This run uses the ASAP7 PDK with modified .lib files. The gates' delay, capacitance and power values were changed, so the results differ from those of the original ASAP7. The other PDK files (.lef, .gds, wire RC) are unchanged.

--- src/rtl/pe_in_sequencer_pkg.sv ---
// Shared PE types: the input packet, PE beat states and the sequencer FSM encoding.
// Also holds the geometry parameters used by the input sequencer.
package pe_in_sequencer_pkg;

  localparam int unsigned DATA_WID = 8;
  localparam int unsigned ICP_NUM  = 4;
  localparam int unsigned ADDR_B   = 4;
  localparam int unsigned KER_SZ   = 9;
  localparam int unsigned NWIN_B   = 3;

  typedef enum logic [1:0] {
    INVALID  = 2'd0,
    VALID    = 2'd1,
    CNN_FIN  = 2'd2,
    POOL_FIN = 2'd3
  } PE_STATE;

  typedef enum logic [1:0] {
    IDLE   = 2'd0,
    LOAD_W = 2'd1,
    STREAM = 2'd2
  } SEQ_STATE;

  typedef struct packed {
    PE_STATE                           PE_state;
    logic [ICP_NUM-1:0][DATA_WID-1:0]  A;
    logic [ICP_NUM-1:0]                wrb;
    logic [ADDR_B-1:0]                 wrb_addr;
    logic [DATA_WID-1:0]               wrb_data;
    logic [ADDR_B-1:0]                 rdb_addr;
  } PE_IN_PACKET;

  // A window count of zero is treated as a single window.
  function automatic logic [NWIN_B-1:0] eff_nwin(input logic [NWIN_B-1:0] n);
    return (n == '0) ? NWIN_B'(1) : n;
  endfunction

endpackage

--- src/rtl/pe_in_sequencer_if.sv ---
// Command, weight/activation handshake and PE packet bundle of the input sequencer.
// master = sequencer side, slave = fetch/command environment.
interface pe_in_sequencer_if;
  import pe_in_sequencer_pkg::*;

  logic                         start;
  logic                         cfg_load_w;
  logic [NWIN_B-1:0]            cfg_nwin;
  logic                         w_valid;
  logic [DATA_WID-1:0]          w_data;
  logic                         w_ready;
  logic                         a_valid;
  logic [ICP_NUM*DATA_WID-1:0]  a_data;
  logic                         a_ready;
  PE_IN_PACKET                  pe_in_pk;
  logic                         busy;
  logic                         done;

  modport master (
    input  start, cfg_load_w, cfg_nwin, w_valid, w_data, a_valid, a_data,
    output w_ready, a_ready, pe_in_pk, busy, done
  );

  modport slave (
    output start, cfg_load_w, cfg_nwin, w_valid, w_data, a_valid, a_data,
    input  w_ready, a_ready, pe_in_pk, busy, done
  );

endinterface

--- src/rtl/pe_in_sequencer_seq_counter.sv ---
// Tap / window counter pair: tap wraps at KER_SZ-1, window advances on each wrap
// when enabled. Flags are decoded combinationally from the counter registers.
module pe_seq_counter
  import pe_in_sequencer_pkg::*;
(
  input  logic               clk,
  input  logic               reset,
  input  logic               clr,
  input  logic               step,
  input  logic               count_win,
  input  logic [NWIN_B-1:0]  nwin,
  output logic [ADDR_B-1:0]  tap_cnt,
  output logic [NWIN_B-1:0]  win_cnt,
  output logic               last_tap_c,
  output logic               last_win_c
);

  assign last_tap_c = (tap_cnt == ADDR_B'(KER_SZ - 1));
  assign last_win_c = (win_cnt == (nwin - NWIN_B'(1)));

  always_ff @(posedge clk) begin
    if (!reset) begin
      tap_cnt <= '0;
      win_cnt <= '0;
    end else if (clr) begin
      tap_cnt <= '0;
      win_cnt <= '0;
    end else if (step) begin
      if (last_tap_c) begin
        tap_cnt <= '0;
        // Last window wraps to zero so the counter never reaches nwin.
        if (count_win) win_cnt <= last_win_c ? '0 : win_cnt + NWIN_B'(1);
      end else begin
        tap_cnt <= tap_cnt + ADDR_B'(1);
      end
    end
  end

endmodule

--- src/rtl/pe_in_sequencer.sv ---
// Producer side of the PE input-packet interface: optional broadcast weight load,
// then NWIN windows of ICP_NUM-lane activations tagged CNN_FIN / POOL_FIN.
module pe_in_sequencer
  import pe_in_sequencer_pkg::*;
(
  input  logic                 clk,
  input  logic                 reset,
  pe_in_sequencer_if.master    bus
);

  SEQ_STATE           state, state_next;
  PE_IN_PACKET        pk_q, pk_next;
  logic               busy_q, busy_next;
  logic               done_q, done_next;
  logic [NWIN_B-1:0]  nwin_q, nwin_next;

  logic               cnt_clr, cnt_step, cnt_win;
  logic [ADDR_B-1:0]  tap_cnt;
  logic [NWIN_B-1:0]  win_cnt;
  logic               last_tap, last_win;

  pe_seq_counter u_cnt (
    .clk        (clk),
    .reset      (reset),
    .clr        (cnt_clr),
    .step       (cnt_step),
    .count_win  (cnt_win),
    .nwin       (nwin_q),
    .tap_cnt    (tap_cnt),
    .win_cnt    (win_cnt),
    .last_tap_c (last_tap),
    .last_win_c (last_win)
  );

  // Ready is decoded from the registered state only.
  assign bus.w_ready  = (state == LOAD_W);
  assign bus.a_ready  = (state == STREAM);
  assign bus.pe_in_pk = pk_q;
  assign bus.busy     = busy_q;
  assign bus.done     = done_q;

  always_ff @(posedge clk) begin
    if (!reset) begin
      state  <= IDLE;
      pk_q   <= '0;
      busy_q <= 1'b0;
      done_q <= 1'b0;
      nwin_q <= NWIN_B'(1);
    end else begin
      state  <= state_next;
      pk_q   <= pk_next;
      busy_q <= busy_next;
      done_q <= done_next;
      nwin_q <= nwin_next;
    end
  end

  always_comb begin
    state_next = state;
    pk_next    = '0;
    done_next  = 1'b0;
    nwin_next  = nwin_q;
    cnt_clr    = 1'b0;
    cnt_step   = 1'b0;
    cnt_win    = 1'b0;

    unique case (state)
      IDLE: begin
        if (bus.start) begin
          nwin_next  = eff_nwin(bus.cfg_nwin);
          cnt_clr    = 1'b1;
          state_next = bus.cfg_load_w ? LOAD_W : STREAM;
        end
      end

      LOAD_W: begin
        if (bus.w_valid) begin
          pk_next.wrb      = '1;
          pk_next.wrb_addr = tap_cnt;
          pk_next.wrb_data = bus.w_data;
          cnt_step         = 1'b1;
          if (last_tap) state_next = STREAM;
        end
      end

      STREAM: begin
        if (bus.a_valid) begin
          for (int unsigned i = 0; i < ICP_NUM; i++) begin
            pk_next.A[i] = bus.a_data[i*DATA_WID +: DATA_WID];
          end
          pk_next.rdb_addr = tap_cnt;
          cnt_step         = 1'b1;
          cnt_win          = 1'b1;
          if (last_tap && last_win) begin
            pk_next.PE_state = POOL_FIN;
            done_next        = 1'b1;
            state_next       = IDLE;
          end else if (last_tap) begin
            pk_next.PE_state = CNN_FIN;
          end else begin
            pk_next.PE_state = VALID;
          end
        end
      end

      default: state_next = IDLE;
    endcase

    // Busy stays up through the cycle that carries done.
    busy_next = (state_next != IDLE) || done_next;
  end

endmodule
--- src/flat_wrapper.sv ---
// flat-port wrapper written by rule: the top's interface ports become plain ports
module pe_in_sequencer_flat import pe_in_sequencer_pkg::*;
  (clk, reset, bus_start, bus_cfg_load_w, bus_cfg_nwin, bus_w_valid, bus_w_data, bus_a_valid, bus_a_data, bus_w_ready, bus_a_ready, bus_pe_in_pk, bus_busy, bus_done);
  pe_in_sequencer_if bus_i ();
  input  logic clk;
  input  logic reset;
  input wire logic [$bits(bus_i.start)-1:0] bus_start;
  input wire logic [$bits(bus_i.cfg_load_w)-1:0] bus_cfg_load_w;
  input wire logic [$bits(bus_i.cfg_nwin)-1:0] bus_cfg_nwin;
  input wire logic [$bits(bus_i.w_valid)-1:0] bus_w_valid;
  input wire logic [$bits(bus_i.w_data)-1:0] bus_w_data;
  input wire logic [$bits(bus_i.a_valid)-1:0] bus_a_valid;
  input wire logic [$bits(bus_i.a_data)-1:0] bus_a_data;
  output wire logic [$bits(bus_i.w_ready)-1:0] bus_w_ready;
  output wire logic [$bits(bus_i.a_ready)-1:0] bus_a_ready;
  output wire logic [$bits(bus_i.pe_in_pk)-1:0] bus_pe_in_pk;
  output wire logic [$bits(bus_i.busy)-1:0] bus_busy;
  output wire logic [$bits(bus_i.done)-1:0] bus_done;
  assign bus_i.start = bus_start;
  assign bus_i.cfg_load_w = bus_cfg_load_w;
  assign bus_i.cfg_nwin = bus_cfg_nwin;
  assign bus_i.w_valid = bus_w_valid;
  assign bus_i.w_data = bus_w_data;
  assign bus_i.a_valid = bus_a_valid;
  assign bus_i.a_data = bus_a_data;
  assign bus_w_ready = bus_i.w_ready;
  assign bus_a_ready = bus_i.a_ready;
  assign bus_pe_in_pk = bus_i.pe_in_pk;
  assign bus_busy = bus_i.busy;
  assign bus_done = bus_i.done;
  pe_in_sequencer u_core (.clk(clk), .reset(reset), .bus(bus_i));
endmodule
--- config.mk ---
export PLATFORM = asap7
export DESIGN_NAME = pe_in_sequencer_flat
export DESIGN_NICKNAME = d
export VERILOG_FILES = /design/src/rtl/pe_in_sequencer_pkg.sv /design/src/rtl/pe_in_sequencer_if.sv /design/src/rtl/pe_in_sequencer_seq_counter.sv /design/src/rtl/pe_in_sequencer.sv /design/src/flat_wrapper.sv
export SDC_FILE = /design/constraint.sdc
export NUM_CORES = 1
export LEC_CHECK = 0
export ABC_CLOCK_PERIOD_IN_PS = 440
export BUFFER_PORTS_ARGS = -buffer_cell BUFx4_ASAP7_75t_R
export CAP_MARGIN = 20
export CORE_ASPECT_RATIO = 0.7
export CORE_MARGIN = 2
export CORE_UTILIZATION = 40
export CORNER = WC
export DETAILED_ROUTE_END_ITERATION = 16
export PLACE_DENSITY = 0.8
export SLEW_MARGIN = 20
export SYNTH_ARGS = -nofsm -noshare
export SYNTH_HDL_FRONTEND = slang
export SYNTH_SLANG_ARGS = --single-unit
export WC_NLDM_LIB_FILES = /design/modified/asap7sc7p5t_AO_RVT_SS_nldm_211120.lib /design/modified/asap7sc7p5t_INVBUF_RVT_SS_nldm_220122.lib /design/modified/asap7sc7p5t_OA_RVT_SS_nldm_211120.lib /design/modified/asap7sc7p5t_SIMPLE_RVT_SS_nldm_211120.lib /design/modified/asap7sc7p5t_SEQ_RVT_SS_nldm_220123.lib
--- constraint.sdc ---
# times in ps, capacitances in fF
create_clock -name clk -period 440 [get_ports clk]
set_input_delay 66 -clock clk [delete_from_list [all_inputs] [get_ports clk]]
set_output_delay 66 -clock clk [all_outputs]
set_load 2 [all_outputs]
--- asap7_excerpts/config.mk ---
# Excerpt of asap7/config.mk
# A value set with ?= is a default, which the design's own settings replace.
export DONT_USE_CELLS          = *x1p*_ASAP7* *xp*_ASAP7*
export DONT_USE_CELLS          += SDF* ICG*
export IO_PLACER_H             ?= M4
export IO_PLACER_V             ?= M5
export PLACE_DENSITY ?= 0.60
export MIN_ROUTING_LAYER       ?= M2
export MIN_CLK_ROUTING_LAYER   ?= M4
export MAX_ROUTING_LAYER       ?= M7
--- asap7_excerpts/tech.lef ---
# Excerpt of asap7/lef/asap7_tech_1x_201209.lef
LAYER M2
  TYPE ROUTING ;
  DIRECTION HORIZONTAL ;
  WIDTH 0.018 ;
  PITCH 0.045 0.036 ;
END M2
LAYER M3
  TYPE ROUTING ;
  DIRECTION VERTICAL ;
  PITCH 0.036 ;
  WIDTH 0.018 ;
END M3
LAYER M4
  TYPE ROUTING ;
  DIRECTION HORIZONTAL ;
  PITCH 0.048 ;
  WIDTH 0.024 ;
END M4
LAYER M5
  TYPE ROUTING ;
  DIRECTION VERTICAL ;
  PITCH 0.048 ;
  WIDTH 0.024 ;
END M5
LAYER M6
  TYPE ROUTING ;
  DIRECTION HORIZONTAL ;
  PITCH 0.064 ;
  WIDTH 0.032 ;
END M6
LAYER M7
  TYPE ROUTING ;
  DIRECTION VERTICAL ;
  PITCH 0.064 ;
  WIDTH 0.032 ;
  TYPE ROUTING ;
  DIRECTION VERTICAL ;
END M7
# Excerpt of asap7/lef/asap7sc7p5t_28_R_1x_220121a.lef
SITE asap7sc7p5t
  CLASS CORE ;
  SIZE 0.054 BY 0.270 ;
END asap7sc7p5t
--- asap7_excerpts/setRC.tcl ---
# Excerpt of asap7/setRC.tcl
# kohm/um and fF/um, for estimates until the routed wires are extracted.
set_layer_rc -layer M2 -resistance 4.62311E-02 -capacitance 1.84542E-01
set_layer_rc -layer M3 -resistance 3.63251E-02 -capacitance 1.53955E-01
set_layer_rc -layer M4 -resistance 2.03083E-02 -capacitance 1.89434E-01
set_layer_rc -layer M5 -resistance 1.93005E-02 -capacitance 1.71593E-01
set_layer_rc -layer M6 -resistance 1.18619E-02 -capacitance 1.76146E-01
set_layer_rc -layer M7 -resistance 1.25311E-02 -capacitance 1.47030E-01
set_wire_rc -signal -resistance 3.23151E-02 -capacitance 1.73323E-01
set_wire_rc -clock -resistance 5.13971E-02 -capacitance 1.44549E-01
--- asap7_excerpts/modified/cells.lib ---
/* modified .lib: these are not the original PDK's values */
/* An excerpt, not the whole library; the values are the modified ones that the flow read. It holds,
   for a selection of cell families, the type with the most instances after synthesis (run 1). Some
   cells of the worst setup path after synthesis (run 1) are included. Some of that path's arcs have
   their delay table, with only the index points near the path's slews and loads. Further tables are
   examples, with their first few index points only. Units and nominal conditions, the same in each
   file, are given once. Everything else is left out. */
/* /design/modified/asap7sc7p5t_AO_RVT_SS_nldm_211120.lib (modified) */
library (asap7sc7p5t_AO_RVT_SS_nldm_211120) {
  delay_model : table_lookup;
  capacitive_load_unit (1,ff);
  leakage_power_unit : "1pW";
  time_unit : "1ps";
  voltage_unit : "1V";
  nom_voltage : 0.63;
  lu_table_template (delay_template_7x7_x1) {
    variable_1 : input_net_transition;
    variable_2 : total_output_net_capacitance;
  }
  cell (AO21x2_ASAP7_75t_R) {
    area : 0.10206;
    pin (Y) {
      direction : output;
      function : "(A1 * A2) + (B)";
      max_capacitance : 92.16;
      timing () {
        related_pin : "A2";
        timing_sense : positive_unate;
        timing_type : combinational;
        cell_rise (delay_template_7x7_x1) {
          index_1 ("20, 40");
          index_2 ("1.44, 2.88");
          values ( \
            "47.085, 54.9847", \
            "55.7959, 63.6605" \
          );
        }
      }
    }
    pin (A1) {
      direction : input;
      capacitance : 0.504654;
    }
    pin (A2) {
      direction : input;
      capacitance : 0.519092;
    }
    pin (B) {
      direction : input;
      capacitance : 0.519682;
    }
  }
  cell (AOI21x1_ASAP7_75t_R) {
    area : 0.11664;
    leakage_power () {
      value : 832.034;
    }
    pin (Y) {
      direction : output;
      function : "(!A1 * !B) + (!A2 * !B)";
      max_capacitance : 23.04;
    }
    pin (A1) {
      direction : input;
      capacitance : 1.00886;
    }
    pin (A2) {
      direction : input;
      capacitance : 0.867645;
    }
    pin (B) {
      direction : input;
      capacitance : 1.04502;
    }
  }
}
/* /design/modified/asap7sc7p5t_INVBUF_RVT_SS_nldm_220122.lib (modified) */
library (asap7sc7p5t_INVBUF_RVT_SS_nldm_211120) {
  lu_table_template (delay_template_7x7_x1) {
    variable_1 : input_net_transition;
    variable_2 : total_output_net_capacitance;
  }
  power_lut_template (power_template_7x7_x1) {
    variable_1 : input_transition_time;
    variable_2 : total_output_net_capacitance;
  }
  cell (BUFx2_ASAP7_75t_R) {
    area : 0.0729;
    leakage_power () {
      value : 1433.28;
    }
    pin (Y) {
      direction : output;
      function : "A";
      max_capacitance : 92.16;
      internal_power () {
        related_pin : "A";
        rise_power (power_template_7x7_x1) {
          index_1 ("5, 10, 20");
          index_2 ("1.44, 2.88, 5.76");
          values ( \
            "0.168429, 0.1761, 0.182104", \
            "0.1661, 0.173515, 0.179582", \
            "0.160977, 0.16726, 0.173666" \
          );
        }
      }
    }
    pin (A) {
      direction : input;
      capacitance : 0.37481;
    }
  }
  cell (BUFx6f_ASAP7_75t_R) {
    area : 0.1458;
    pin (Y) {
      direction : output;
      function : "A";
      max_capacitance : 184.32;
      timing () {
        related_pin : "A";
        timing_sense : positive_unate;
        timing_type : combinational;
        cell_rise (delay_template_7x7_x1) {
          index_1 ("20, 40");
          index_2 ("2.88, 5.76");
          values ( \
            "24.7858, 28.3542", \
            "31.0453, 34.591" \
          );
        }
      }
    }
    pin (A) {
      direction : input;
      capacitance : 0.828238;
    }
  }
  cell (INVx1_ASAP7_75t_R) {
    area : 0.04374;
    leakage_power () {
      value : 537.44;
    }
    pin (Y) {
      direction : output;
      function : "!A";
      max_capacitance : 46.08;
    }
    pin (A) {
      direction : input;
      capacitance : 0.4688;
    }
  }
  cell (INVx2_ASAP7_75t_R) {
    area : 0.05832;
    pin (Y) {
      direction : output;
      function : "!A";
      max_capacitance : 92.16;
      timing () {
        related_pin : "A";
        timing_sense : negative_unate;
        timing_type : combinational;
        cell_rise (delay_template_7x7_x1) {
          index_1 ("80, 160, 320");
          index_2 ("1.44, 2.88");
          values ( \
            "37.0988, 51.2307", \
            "48.5613, 67.7949", \
            "62.8554, 89.412" \
          );
        }
      }
    }
    pin (A) {
      direction : input;
      capacitance : 0.898582;
    }
  }
}
/* /design/modified/asap7sc7p5t_OA_RVT_SS_nldm_211120.lib (modified) */
library (asap7sc7p5t_OA_RVT_SS_nldm_211120) {
  lu_table_template (delay_template_7x7_x1) {
    variable_1 : input_net_transition;
    variable_2 : total_output_net_capacitance;
  }
  cell (OA211x2_ASAP7_75t_R) {
    area : 0.11664;
    leakage_power () {
      value : 1840.67;
    }
    pin (Y) {
      direction : output;
      function : "(A1 * B * C) + (A2 * B * C)";
      max_capacitance : 92.16;
      timing () {
        related_pin : "A1";
        timing_sense : positive_unate;
        timing_type : combinational;
        cell_rise (delay_template_7x7_x1) {
          index_1 ("5, 10, 20");
          index_2 ("1.44, 2.88");
          values ( \
            "34.8072, 40.8097", \
            "36.0837, 42.0715", \
            "38.8081, 44.8134" \
          );
        }
      }
    }
    pin (A1) {
      direction : input;
      capacitance : 0.37559;
    }
    pin (A2) {
      direction : input;
      capacitance : 0.399564;
    }
    pin (B) {
      direction : input;
      capacitance : 0.302902;
    }
    pin (C) {
      direction : input;
      capacitance : 0.311379;
    }
  }
}
/* /design/modified/asap7sc7p5t_SIMPLE_RVT_SS_nldm_211120.lib (modified) */
library (asap7sc7p5t_SIMPLE_RVT_SS_nldm_211120) {
  lu_table_template (delay_template_7x7_x1) {
    variable_1 : input_net_transition;
    variable_2 : total_output_net_capacitance;
  }
  power_lut_template (power_template_7x7_x1) {
    variable_1 : input_transition_time;
    variable_2 : total_output_net_capacitance;
  }
  cell (AND3x1_ASAP7_75t_R) {
    area : 0.08748;
    leakage_power () {
      value : 799.134;
    }
    pin (Y) {
      direction : output;
      function : "(A * B * C)";
      max_capacitance : 46.08;
      timing () {
        related_pin : "A";
        timing_sense : positive_unate;
        timing_type : combinational;
        cell_rise (delay_template_7x7_x1) {
          index_1 ("40, 80");
          index_2 ("0.72, 1.44, 2.88");
          values ( \
            "46.8921, 53.387, 64.7395", \
            "56.8921, 63.5647, 75.2426" \
          );
        }
      }
      internal_power () {
        related_pin : "C";
        rise_power (power_template_7x7_x1) {
          index_1 ("5, 10");
          index_2 ("0.72, 1.44, 2.88");
          values ( \
            "0.0678476, 0.0703689, 0.0729613", \
            "0.0662285, 0.0686937, 0.0712835" \
          );
        }
      }
    }
    pin (A) {
      direction : input;
      capacitance : 0.356634;
    }
    pin (B) {
      direction : input;
      capacitance : 0.332236;
    }
    pin (C) {
      direction : input;
      capacitance : 0.331723;
    }
  }
  cell (NAND2x1_ASAP7_75t_R) {
    area : 0.08748;
    leakage_power () {
      value : 897.512;
    }
    pin (Y) {
      direction : output;
      function : "(!A) + (!B)";
      max_capacitance : 46.08;
      timing () {
        related_pin : "A";
        timing_sense : negative_unate;
        timing_type : combinational;
        cell_rise (delay_template_7x7_x1) {
          index_1 ("5, 10");
          index_2 ("0.72, 1.44, 2.88");
          values ( \
            "17.0587, 22.4678, 33.058", \
            "18.9325, 24.388, 35.0222" \
          );
        }
      }
    }
    pin (A) {
      direction : input;
      capacitance : 0.702923;
    }
    pin (B) {
      direction : input;
      capacitance : 0.702577;
    }
  }
  cell (NOR2x1_ASAP7_75t_R) {
    area : 0.08748;
    leakage_power () {
      value : 1054.97;
    }
    pin (Y) {
      direction : output;
      function : "(!A * !B)";
      max_capacitance : 46.08;
      timing () {
        related_pin : "A";
        timing_sense : negative_unate;
        timing_type : combinational;
        cell_rise (delay_template_7x7_x1) {
          index_1 ("5, 10");
          index_2 ("0.72, 1.44, 2.88");
          values ( \
            "17.9887, 23.9873, 35.8536", \
            "20.0941, 26.1372, 38.0523" \
          );
        }
      }
    }
    pin (A) {
      direction : input;
      capacitance : 0.723958;
    }
    pin (B) {
      direction : input;
      capacitance : 0.735854;
    }
  }
  cell (OR3x1_ASAP7_75t_R) {
    area : 0.08748;
    leakage_power () {
      value : 684.992;
    }
    pin (Y) {
      direction : output;
      function : "(A) + (B) + (C)";
      max_capacitance : 46.08;
      timing () {
        related_pin : "A";
        timing_sense : positive_unate;
        timing_type : combinational;
        cell_rise (delay_template_7x7_x1) {
          index_1 ("5, 10, 20");
          index_2 ("0.72, 1.44, 2.88");
          values ( \
            "18.2883, 22.9213, 31.7993", \
            "19.9462, 24.6021, 33.5218", \
            "23.2526, 27.8837, 36.7021" \
          );
        }
      }
    }
    pin (A) {
      direction : input;
      capacitance : 0.516228;
    }
    pin (B) {
      direction : input;
      capacitance : 0.480249;
    }
    pin (C) {
      direction : input;
      capacitance : 0.480739;
    }
  }
  cell (XOR2x2_ASAP7_75t_R) {
    area : 0.16038;
    leakage_power () {
      value : 2764.89;
    }
    pin (Y) {
      direction : output;
      function : "(A * !B) + (!A * B)";
      max_capacitance : 92.16;
      timing () {
        related_pin : "A";
        timing_sense : positive_unate;
        timing_type : combinational;
        when : "!B";
        cell_rise (delay_template_7x7_x1) {
          index_1 ("5, 10");
          index_2 ("1.44, 2.88");
          values ( \
            "35.6363, 42.2231", \
            "37.2076, 43.7803" \
          );
        }
      }
    }
    pin (A) {
      direction : input;
      capacitance : 0.567661;
    }
    pin (B) {
      direction : input;
      capacitance : 0.603775;
    }
  }
}
/* /design/modified/asap7sc7p5t_SEQ_RVT_SS_nldm_220123.lib (modified) */
library (asap7sc7p5t_SEQ_RVT_SS_nldm_220123) {
  lu_table_template (delay_template_7x7) {
    variable_1 : input_net_transition;
    variable_2 : total_output_net_capacitance;
  }
  power_lut_template (passive_power_template_7x1) {
    variable_1 : input_transition_time;
  }
  cell (DFFHQNx1_ASAP7_75t_R) {
    area : 0.2916;
    leakage_power () {
      value : 2770.45;
    }
    pin (QN) {
      direction : output;
      function : "IQN";
      max_capacitance : 46.08;
      timing () {
        related_pin : "CLK";
        timing_sense : non_unate;
        timing_type : rising_edge;
        cell_fall (delay_template_7x7) {
          index_1 ("5, 10");
          index_2 ("0.72, 1.44, 2.88, 5.76");
          values ( \
            "106.862, 119.74, 140.011, 169.522", \
            "109.672, 122.543, 142.834, 172.354" \
          );
        }
      }
    }
    pin (CLK) {
      direction : input;
      capacitance : 0.397508;
      internal_power () {
        when : "(!D * !QN)";
        fall_power (passive_power_template_7x1) {
          index_1 ("5, 10, 20");
          values ( \
            "0.419711, 0.417755, 0.413945" \
          );
        }
      }
    }
    pin (D) {
      direction : input;
      capacitance : 0.467006;
    }
    ff (IQN,IQNN) {
      clocked_on : "CLK";
      next_state : "!D";
    }
  }
}
Results with the modified .lib:
* Word-level counts from Yosys, hierarchy flattened
Index checks and enable logic that the tools add are counted.
** Word-level totals
- Output and inout port bits :: 58
- Register bits after elaboration :: 68
- Bits of input ports :: 49
- Word-level logic and storage cells :: 56
** Operators by class
- Mux-type cells :: 22
- Add/sub/neg operators :: 3
- Equal/unequal tests :: 4
- Bitwise logic cells :: 1
- Reduce and logical (&&, ||, !) cells :: 11
** Operator list (count)
- $mux 16 :: 1
- $mux 2 :: 8
- $reduce_and 3->1 :: 3
- $mux 1 :: 8
- $mux 3 :: 2
- $pmux 2 s3 :: 1
- $add 4x1->4 const B :: 1
- $eq 4x4->1 const B :: 1
- $mux 4 :: 1
- $reduce_and 2->1 :: 2
- $add 3x1->3 const B :: 1
- $eq 3x3->1 :: 1
- $logic_not 3->1 :: 1
- $sub 3x1->3 const B :: 1
- $eq 2x1->1 const B :: 1
- $eq 2x2->1 const B :: 1
- $logic_not 2->1 :: 1
- $pmux 1 s2 :: 1
- $reduce_bool 2->1 :: 1
- $reduce_or 2->1 :: 1
- $logic_and 1x1->1 :: 1
- $logic_or 1x1->1 :: 1
- $not 1->1 :: 1

* Longest topological paths before layout
Gate-level depths: netlist (run 1).
- Depth in word-level cells :: 8
- Mapped depth :: 7
- Depth with buffers taken out :: 5

* Modules after synthesis
A second synthesis (run 1) with hierarchy kept.
** Second synthesis, totals
- Cells, all modules :: 275
- Area total of the unflattened synthesis :: 36.494 µm²
** By module, submodules not included
- pe_in_sequencer :: sequential area each 16.913 µm², times used 1, cells an instance 212, area an instance 29.116 µm²
- pe_seq_counter :: sequential area each 2.041 µm², times used 1, cells an instance 63, area an instance 7.377 µm²

* Worst setup path before layout (run 1)
No wires, ideal clock.
- Kind :: register to register
- From :: register u_core.state[1]
- To :: register u_core.u_cnt.win_cnt[2]
- Data required time :: 394.8 ps
- Library setup time :: 45.2 ps
- Clock period less this slack :: 434.8 ps
- Path buffers :: 1
- Arrival :: 389.6 ps
- Stages on the path, launching flop included :: 7
- Setup slack :: 5.2 ps
- Cells stage by stage :: DFFHQNx1 -> INVx2 -> AND3x1 -> AND3x1 -> BUFx6f -> AND3x1 -> AO21x2
** Between the ends
- Longest elaborated chain between the ends :: 3
- Elaborated cells between the ends (all ways) :: 8
- Those cells by class :: 2 x eq/ne; 3 x mux; 3 x reduce/logical
** Ends and longest elaborated chain
- start, declared :: line pe_in_sequencer.sv:11 : SEQ_STATE state, state_next;
- start signal, assigned :: line pe_in_sequencer.sv:50 : state <= state_next;
- $eq 2x2->1 (tied with other cells) :: line pe_in_sequencer.sv:67 : unique case (state)
- $pmux 1 s2 or $mux 1 (tied branches) :: line pe_in_sequencer.sv:67
- $reduce_and 3->1 (no line) or $reduce_or 2->1 (tied branches)
- end signal, assigned :: line pe_in_sequencer_seq_counter.sv:32 : if (count_win) win_cnt <= last_win_c ? '0 : win_cnt + NWIN_B'(1);
- end, declared :: line pe_in_sequencer_seq_counter.sv:13 : output logic [NWIN_B-1:0] win_cnt,
Parallel ways exist; a longest one is shown, timed or not.
A chain may end at the register's enable or synchronous reset.

* Worst setup path in the final report (run 1)
Same ends and word-level chain as after synthesis.

* Use of the excerpt's cells after synthesis (run 1)
** Cells by type
- INVx1 :: count 66, total area 2.887 µm²
- DFFHQNx1 :: count 65, total area 18.954 µm²
- BUFx2 :: count 64, total area 4.666 µm²
- AND3x1 :: count 53, total area 4.636 µm²
- NAND2x1 :: count 9, total area 0.787 µm²
- NOR2x1 :: count 7, total area 0.612 µm²
- OA211x2 :: count 6, total area 0.700 µm²
- BUFx6f :: count 4, total area 0.583 µm²
- OR3x1 :: count 4, total area 0.350 µm²
- INVx2 :: count 4, total area 0.233 µm²
- XOR2x2 :: count 2, total area 0.321 µm²
- AOI21x1 :: count 2, total area 0.233 µm²
- AO21x2 :: count 1, total area 0.102 µm²
- other types (16) :: count 34, total area 3.776 µm²
- all cells :: count 321, total area 38.841 µm²

* Worst setup path after synthesis (run 1), arc by arc
No wires, ideal clock.
** Launch
- Kind :: register to register
- Launch clock arrival :: 0.0 ps
** Arc by arc
- DFFHQNx1 :: pins CLK -> QN, edges rise -> fall, slew at the input 0.0 ps, output load 2.73 fF, cell delay 135.0 ps, arrival at the output 135.0 ps
- INVx2 :: pins A -> Y, edges fall -> rise, slew at the input 82.8 ps, output load 1.68 fF, cell delay 39.9 ps, arrival at the output 174.9 ps
- AND3x1 :: pins A -> Y, edges rise -> rise, slew at the input 49.1 ps, output load 2.38 fF, cell delay 63.1 ps, arrival at the output 238.0 ps
- AND3x1 :: pins C -> Y, edges rise -> rise, slew at the input 48.6 ps, output load 0.83 fF, cell delay 48.2 ps, arrival at the output 286.3 ps
- BUFx6f :: pins A -> Y, edges rise -> rise, slew at the input 24.6 ps, output load 1.12 fF, cell delay 24.0 ps, arrival at the output 310.3 ps
- AND3x1 :: pins C -> Y, edges rise -> rise, slew at the input 9.1 ps, output load 0.52 fF, cell delay 37.2 ps, arrival at the output 347.5 ps
- AO21x2 :: pins A2 -> Y, edges rise -> rise, slew at the input 20.7 ps, output load 0.47 fF, cell delay 42.1 ps, arrival at the output 389.6 ps
** At the end point
- Arrival :: 389.6 ps
- Data required time :: 394.8 ps
- Setup slack :: 5.2 ps

Results with the modified .lib:
==> impl_metrics.py, run 1 <==
metrics = {
    "flow_run": {
        "drv_cap": 0,
    },
    "critical_path": {
        "r2r.worst_path.cells": 6,
        "path_max_fanout": 7,
        "crit_chain": "INVx2, BUFx6f, OR3x1, AND2x2, OA211x2, AO21x2",
        "r2r_slack_ps": 16,
        "crit_path_end_kind": "flip-flop",
        "crit_type": "reg2reg",
        "arrival_ps": 498,
        "required_ps": 514,
        "start_kind": "flip-flop",
        "crit_path_max_incr_delay_ps": 138,
        "path_buf_inv": 2,
        "r2r_start": "u_core.state[1]",
        "r2r-end": "u_core.u_cnt.win_cnt[2]",
        "cp_top_family": "flip-flops",
        "slowest_stage": "DFFHQNx1",
    },
    "global_routing": {
        "grt_start_max_net_pins": 47,
        "grt_pass1_vias": 2457,
        "gr-total-overflow": 0,
        "grt_pass1_wl_um": 1270,
        "grt_usage_pct": 5.32,
    },
    "sta": {
        "skew_ps": 4.09,
        "max_slew.worst_pin.slew_ps": 96.0,
        "relSlewSlack_pct": 70.0,
        "hold_viol_final": 0,
        "whs_ps": 7.42,
        "fmax_mhz": 2360,
        "maxSlewViolCount": 0,
        "tns_ps": 0,
        "setup_ws_ps": 15.9,
        "fin_crit_ps": 424,
        "rsz0062_at_grt": "no",
        "finalCritPeriodShare_pct": 96.4,
        "setup_viol": 0,
    },
    "layout": {
        "nets": 431,
        "stdcell_count": 445,
        "diodes": 0,
        "multi_input_comb_area_um2": 11.3,
        "layout-drive-gt1-share_pct": 43.2,
        "final_cell_mix": "116 x BUFx4, 66 x INVx1, 65 x DFFHQNx1, 51 x AND3x1, 13 x BUFx6f",
        "area_delta_synth_final_pct": 28.9,
        "final_common_cell": "BUFx4",
        "nFillCells": 443,
        "regArea_um2": 19.0,
    },
    "routing": {
        "highest-signal-layer": "M5",
        "dr.pass1.iters": 4,
        "drc": 0,
        "wirelength_um": 835,
        "drtIter0Drc": 109,
        "wl_per_cell_um": 1.88,
        "vias": 2530,
        "ant_nets": 0,
        "route.m4.wl_um": 130,
        "wl_m2_um": 333,
        "vias_per_cell": 5.69,
        "wl_m3_um": 306,
    },
    "logic_synthesis": {
        "synthXorXnorAreaFrac_pct": 1.24,
        "synth_ff_type": "DFFHQNx1",
        "synth-compound-area-share_pct": 6.68,
        "synth_warnings": 1,
        "syn_nets": 370,
        "syn_area_um2": 38.8,
        "post_synth_num_cell_types": 29,
        "postSynth.asyncResetShare_pct": 0,
        "yosys.area_share.simple_pct": 21.2,
        "synth_fa_ha_area_share_pct": 0,
        "syn_inst": 321,
        "synth_comb_area_leader": "buffers and inverters",
        "syn_area_per_cell_um2": 0.121,
        "ys_seq_area_share_pct": 48.8,
        "ys_seq_elements": 65,
    },
    "clocking": {
        "clk_pin_slew_ps": 29,
        "clk-insertion-delay-late_ps": 80,
        "cts_sinks": 65,
        "cts_buffers": 9,
        "cts-root-buf": "BUFx4",
        "htreeDepth": 3,
        "cts_buffer_depth": 2,
        "cts_tree": "done",
    },
    "floorplan": {
        "core_um2": 91.8,
        "fp.dieH_um": 12.2,
        "io-pin-count": 107,
        "die-area_um2": 193,
        "die_w_um": 15.8,
        "floorplan.initialDensity_pct": 42.3,
        "row_count": 29,
    },
    "worst_hold_path": {
        "hold_path_depth": 2,
        "hp-start": "bus_a_data[12]",
        "hold_end": "u_core.bus.pe_in_pk[32]",
        "hp-class": "in2reg",
    },
    "placement": {
        "dp_cells": 426,
        "hpwl_um": 693,
        "place_congestion": 0.558,
        "dpl_worst_slack_ps": 5.95,
        "io_buffer_count": 106,
    },
    "power_and_ir_drop": {
        "ir_drop_mv": 1.59,
        "powerDensity_mw_per_mm2": 5860,
        "p_leak_nw": 606,
    },
    "status": {
        "status": "complete, no violations",
    },
}
[layout make-up]
type                    instances  area share (%)
inverters                      70            6.23
repair buffers                120            25.5
clock buffers                  15            4.19
well taps                      58            3.38
multi-input cells             116            22.6
clock inverters                 1           0.204
flip-flops and latches         65            37.8
[worst max-delay path by stage]
| stage | startpoint | end | slack [ps] | depth (start not counted) |
|---|---|---|---|---|
| final | u_core.state[1] | u_core.u_cnt.win_cnt[2] | 16 | 6 |
| after CTS | u_core.state[1] | u_core.u_cnt.tap_cnt[1] | 9 | 6 |
| after global routing | u_core.u_cnt.tap_cnt[3] | u_core.state[1] | 0.4 | 6 |
| after floorplan | u_core.state[1] | u_core.u_cnt.win_cnt[2] | 5 | 6 |
| after detailed placement | u_core.state[0] | u_core.state[1] | 6 | 5 |
| after global placement | u_core.state[1] | u_core.u_cnt.tap_cnt[1] | 12 | 6 |
[layer usage]
metal | global-route usage [%] | up-vias
M2 | 11.5 | 1240
M5 | 2.65 | 0
M7 | 0 | -
M6 | 0 | 0
M4 | 3.81 | 48
M3 | 8.54 | 188
M1 | - | 1054
[stage by stage]
step                      power, mW  instance area, um2  utilization, %
after floorplan               0.154                38.8               -
after global placement        0.168                47.5            51.8
after detailed placement      0.169                47.5            51.8
after CTS                     0.295                49.8            54.3
after global routing          0.301                50.1            54.6
final                         0.294                50.1            54.6
[power breakdown]
group | internal (mW) | leakage (nW) | switching, mW
clock | 0.0847 | 31.1 | 0.0443
combinational | 0.0206 | 429 | 0.0108
sequential | 0.131 | 146 | 0.00119
[worst register-to-register path: cells and delay by family (launching register included)]
kind | cells | stage delay (ps)
DFF | 1 | 138
AOI/OAI and AO/OA | 2 | 110
buffers and inverters | 2 | 64
and+or+nand+nor | 2 | 107
[registers in the layout, summed over array words and instances, names as in the netlist]
signal,count
u_core.bus.busy,1
u_core.bus.pe_in_pk,51
u_core.state,2
u_core.u_cnt.tap_cnt,4
u_core.nwin_q,3
u_core.bus.done,1
u_core.u_cnt.win_cnt,3
[kinds of logic (layout without fill, tap and decap cells)]
kind of cell    count (synthesis)  in the layout
buf+inv                       140            206
simple gates                   92             92
flops                          65             65
compound gates                 21             21
xor+xnor                        3              3
[cells in the mapped netlist (4+ instances only)]
cell type | count | area, um2
INVx2 | 4 | 0.233
INVx1 | 66 | 2.89
NOR2x1 | 7 | 0.612
DFFHQNx1 | 65 | 19.0
AND3x1 | 53 | 4.64
OR3x1 | 4 | 0.350
OAI21x1 | 4 | 0.467
OA211x2 | 6 | 0.700
BUFx2 | 64 | 4.67
BUFx6f | 4 | 0.583
NAND2x1 | 9 | 0.787
AND2x2 | 8 | 0.700
[repair_timing]
action / 4_1_cts / 5_1_grt
setup buffers: 1 / 0
pin swaps: 0 / 0
hold buffers: 0 / 2
gates resized for setup: 0 / 3
endpoints found under the hold margin: 0 / 2
endpoints found under the setup margin: 1 / 3
No activity file was read; power rests on OpenSTA's default activity.
==> run 2, diff against run 1 <==
- CELL_PAD_IN_SITES_DETAIL_PLACEMENT: not set -> 1
- CELL_PAD_IN_SITES_GLOBAL_PLACEMENT: not set -> 1
- CORE_UTILIZATION: 40 -> 34
- PLACE_DENSITY: 0.8 -> 0.88
Results with the modified .lib:
==> impl_metrics.py, run 2 (synthesized netlist as in run 1, its figures left out) <==
metrics = {
    "status": {
        "status": "complete, no violations",
    },
    "layout": {
        "fin_util_pct": 46.4,
        "final_common_cell": "BUFx4",
        "diodes": 0,
        "nets": 441,
        "largest_reg_flops": 51,
        "final_cell_mix": "116 x BUFx4, 66 x INVx1, 65 x DFFHQNx1, 52 x AND3x1, 16 x BUFx6f",
        "final_area_um2": 50.9,
        "area_delta_synth_final_pct": 31.0,
        "layout-drive-gt1-share_pct": 44.3,
    },
    "critical_path": {
        "crit_path_max_incr_delay_ps": 137,
        "slowest_stage": "DFFHQNx1",
        "start_kind": "flip-flop",
        "cp_top_family": "flip-flops",
        "crit_chain": "INVx2, AND3x1, BUFx6f, OAI21x1, XOR2x2, AND2x2",
        "path_buf_inv": 2,
        "crit_type": "reg2reg",
        "arrival_ps": 482,
        "crit_path_end_kind": "flip-flop",
        "path_max_fanout": 38,
        "required_ps": 495,
        "r2r_slack_ps": 14,
    },
    "global_routing": {
        "grt_pass1_vias": 2578,
        "grt_start_max_net_pins": 55,
        "gr-total-overflow": 0,
        "grt_pass1_wl_um": 1380,
        "grt_usage_pct": 5.17,
    },
    "clocking": {
        "clk_pin_slew_ps": 29,
        "clk-insertion-delay-late_ps": 81,
        "htreeDepth": 3,
        "cts-root-buf": "BUFx4",
        "cts_buffers": 9,
        "cts_tree": "done",
        "cts_buffer_depth": 2,
        "cts_sinks": 65,
    },
    "floorplan": {
        "core_um2": 110,
        "io-pin-count": 107,
        "fp.dieH_um": 12.9,
        "die_w_um": 16.8,
        "row_count": 32,
        "floorplan.initialDensity_pct": 35.4,
        "die-area_um2": 217,
    },
    "sta": {
        "setup_ws_ps": 13.7,
        "skew_ps": 5.23,
        "hold_viol_final": 0,
        "max_slew.worst_pin.slew_ps": 116,
        "fmax_mhz": 2350,
        "maxSlewViolCount": 0,
        "relSlewSlack_pct": 63.6,
        "finalCritPeriodShare_pct": 96.9,
        "setup_viol": 0,
        "fin_crit_ps": 426,
    },
    "routing": {
        "vias": 2610,
        "vias_per_cell": 5.66,
        "ant_nets": 0,
        "drc": 0,
        "wirelength_um": 916,
        "dr.pass1.iters": 4,
        "drtIter0Drc": 42,
        "wl_per_cell_um": 1.99,
    },
    "placement": {
        "placed_area_um2": 48.0,
        "hpwl_um": 738,
        "place_congestion": 0.535,
        "io_buffer_count": 106,
        "dpl_worst_slack_ps": 7.20,
    },
    "power_and_ir_drop": {
        "p_leak_nw": 612,
        "ir_drop_mv": 1.70,
        "powerDensity_mw_per_mm2": 5520,
        "fin_total_pwr_mw": 0.281,
    },
    "flow_run": {
        "drv_cap": 0,
    },
    "worst_hold_path": {
        "hp-class": "in2reg",
    },
}
[run 2: changes by cell type in the layout (fill, tap and decap cells not counted)]
cell,previous run,this run
BUFx10,1,0
BUFx12f,3,2
BUFx2,2,9
BUFx6f,13,16
INVx3,0,2
AND3x2,2,1
AND3x1,51,52
[run 2: worst paths after layout]
| kind | from | to | cells past startpoint |
|---|---|---|---|
| worst max register to register | u_core.state[1] | u_core.u_cnt.tap_cnt[1] | 6 |
| worst min-delay path | bus_a_data[30] | u_core.bus.pe_in_pk[50] | 2 |
| worst max-delay path | u_core.state[1] | u_core.u_cnt.tap_cnt[1] | 6 |
| worst min register to register | u_core.u_cnt.tap_cnt[1] | u_core.bus.pe_in_pk[13] | 2 |
[run 2: what timing repair did]
item,4_1_cts,5_1_grt
endpoints found under the setup margin,0,3
setup buffers,0,2
hold buffers,0,9
endpoints found under the hold margin,0,9
resized for setup,0,1
[run 2: cell type report]
cell class / instances / area (um2)
multi-input combinational: 116 / 11.3
tap: 64 / 1.87
timing repair buffer: 130 / 13.7
inverter: 70 / 3.12
sequential: 65 / 19.0
clock buffer: 13 / 1.69
fill: 706 / 58.8
clock inverter: 3 / 0.248
[run 2: through the flow]
step	TNS, ps	instances	hold WS [ps]
after floorplan	0	321	87.3
after global placement	0	434	101
after detailed placement	0	434	101
after CTS	0	450	2.76
after global routing	-1.06	461	0.0938
final	0	461	7.60
[run 2: per-layer routing]
layer	GRT usage [%]	wire length [um]	part of all wire, %	vias up
M1	-	-	-	1074
M2	11.1	377	41	1312
M3	8.83	376	41	157
M4	3.46	103	11	67
M5	2.26	59	6.4	0
M6	0	0	0	0
M7	0	0	0	-
[run 2: worst reg2reg max path: cells and delay by family (launching register included)]
kind | cells | stage delay [ps]
buffers and inverters | 2 | 85
XOR/XNOR | 1 | 60
AO/OA/AOI/OAI | 1 | 25
flip-flops | 1 | 137
AND/OR/NAND/NOR | 2 | 96
[run 2: report_power, final]
group          internal (mW)  switching (mW)
sequential             0.131         0.00124
clock                 0.0693          0.0444
combinational         0.0227          0.0115
total                  0.223          0.0571
==> run 3, diff against run 2 <==
- MAX_ROUTING_LAYER: not set -> M5
Results with the modified .lib:
==> impl_metrics.py, run 3 (synthesized netlist as in run 1, its figures left out) <==
metrics = {
    "power_and_ir_drop": {
        "powerDensity_mw_per_mm2": 5480,
        "p_leak_nw": 619,
        "ir_drop_mv": 1.50,
    },
    "status": {
        "status": "complete, no violations",
    },
    "routing": {
        "wirelength_um": 956,
        "vias": 2646,
        "wl_per_cell_um": 2.03,
        "ant_nets": 0,
        "wl_m3_um": 408,
        "dr.pass1.iters": 3,
        "wl_m2_um": 383,
        "route.m4.wl_um": 99,
        "drc": 0,
        "drtIter0Drc": 41,
        "vias_per_cell": 5.62,
    },
    "sta": {
        "skew_ps": 5.91,
        "relSlewSlack_pct": 64.4,
        "finalCritPeriodShare_pct": 96.0,
        "maxSlewViolCount": 0,
        "rsz0062_at_grt": "no",
        "tns_ps": 0,
        "setup_viol": 0,
        "setup_ws_ps": 17.5,
        "hold_viol_final": 0,
        "max_slew.worst_pin.slew_ps": 114,
        "fmax_mhz": 2370,
        "fin_crit_ps": 423,
    },
    "critical_path": {
        "path_buf_inv": 2,
        "slowest_stage": "DFFHQNx1",
        "worstSetupStartpoint": "u_core.state[0]",
        "arrival_ps": 479,
        "crit_top_cell": "AND3x1",
        "path_max_fanout": 38,
        "crit_path_max_incr_delay_ps": 144,
        "cp_top_family": "flip-flops",
        "start_kind": "flip-flop",
        "crit_path_end_kind": "flip-flop",
        "required_ps": 496,
        "r2r_slack_ps": 17,
        "r2r_start": "u_core.state[0]",
        "crit_type": "reg2reg",
        "crit_chain": "BUFx6f, AND3x1, BUFx10, OR2x2, AND3x1, OA21x2",
    },
    "floorplan": {
        "core_um2": 110,
        "floorplan.initialDensity_pct": 35.4,
        "die_w_um": 16.8,
        "die-area_um2": 217,
        "io-pin-count": 107,
        "row_count": 32,
        "fp.dieH_um": 12.9,
    },
    "placement": {
        "io_buffer_count": 106,
        "dpl_worst_slack_ps": 6.84,
        "hpwl_um": 747,
        "place_congestion": 0.583,
    },
    "layout": {
        "final_common_cell": "BUFx4",
        "diodes": 0,
        "final_cell_mix": "116 x BUFx4, 66 x INVx1, 65 x DFFHQNx1, 52 x AND3x1, 20 x BUFx2",
        "layout-drive-gt1-share_pct": 45.7,
        "area_delta_synth_final_pct": 32.8,
        "nets": 451,
        "largest_reg_flops": 51,
        "nFillCells": 727,
    },
    "global_routing": {
        "grt_usage_pct": 6.78,
        "gr-total-overflow": 0,
        "grt_pass1_vias": 2611,
        "grt_start_max_net_pins": 55,
        "grt_pass1_wl_um": 1390,
    },
    "worst_hold_path": {
        "hp-start": "bus_a_data[3]",
        "hp-class": "in2reg",
    },
    "clocking": {
        "cts_sinks": 65,
        "clk-insertion-delay-late_ps": 81,
        "cts_buffers": 9,
        "htreeDepth": 3,
        "cts_buffer_depth": 2,
        "cts_tree": "done",
        "cts-root-buf": "BUFx4",
        "clk_pin_slew_ps": 30,
    },
    "flow_run": {
        "drv_cap": 0,
    },
}
==> run 3: report_power, final <==
group | total (mW) | switching, mW | internal [mW]
clock network | 0.114 | 0.0446 | 0.0693
registers | 0.133 | 0.00123 | 0.131
logic | 0.0359 | 0.0119 | 0.0236
total | 0.283 | 0.0577 | 0.224
==> run 3: worst paths after layout <==
kind | cells after the start | to
max reg2reg | 6 | u_core.u_cnt.tap_cnt[0]
max | 6 | u_core.u_cnt.tap_cnt[0]
min reg2reg | 2 | u_core.bus.pe_in_pk[13]
min | 2 | u_core.bus.pe_in_pk[23]
==> run 3: cell type report <==
class | count | area [um2] | area share, %
clock buffers | 13 | 1.69 | 3.28
clock inverters | 3 | 0.248 | 0.480
inverters | 70 | 3.12 | 6.05
multi-input cells | 116 | 11.3 | 22.0
flip-flops and latches | 65 | 19.0 | 36.7
well taps | 64 | 1.87 | 3.62
repair buffers | 140 | 14.4 | 27.9
==> run 3: timing repair <==
item / 4_1_cts / 5_1_grt
endpoints found under the hold margin: 0 / 20
setup endpoints to repair: 1 / 2
gates resized for setup: 0 / 2
setup buffers: 1 / 0
pin swaps: 0 / 0
hold buffers: 0 / 20
==> run 3: metal layers <==
metal	track usage (%)	share of wire [%]	up-vias
M7	-	0	-
M6	-	0	0
M5	2.53	6.7	0
M4	3.19	10	66
M3	9.14	43	160
M2	10.9	40	1326
M1	-	-	1094
==> run 3: per-stage QoR <==
step / power, mW / cells / utilization [%] / hold slack, ps / cell area, um2
floorplan: 0.154 / 321 / - / 87.3 / 38.8
global placement: 0.170 / 434 / 43.8 / 101 / 48.0
detailed placement: 0.170 / 434 / 43.8 / 101 / 48.0
CTS: 0.282 / 451 / 45.7 / 1.58 / 50.1
global route: 0.291 / 471 / 47.0 / -0.100 / 51.6
finish: 0.283 / 471 / 47.0 / 7.27 / 51.6
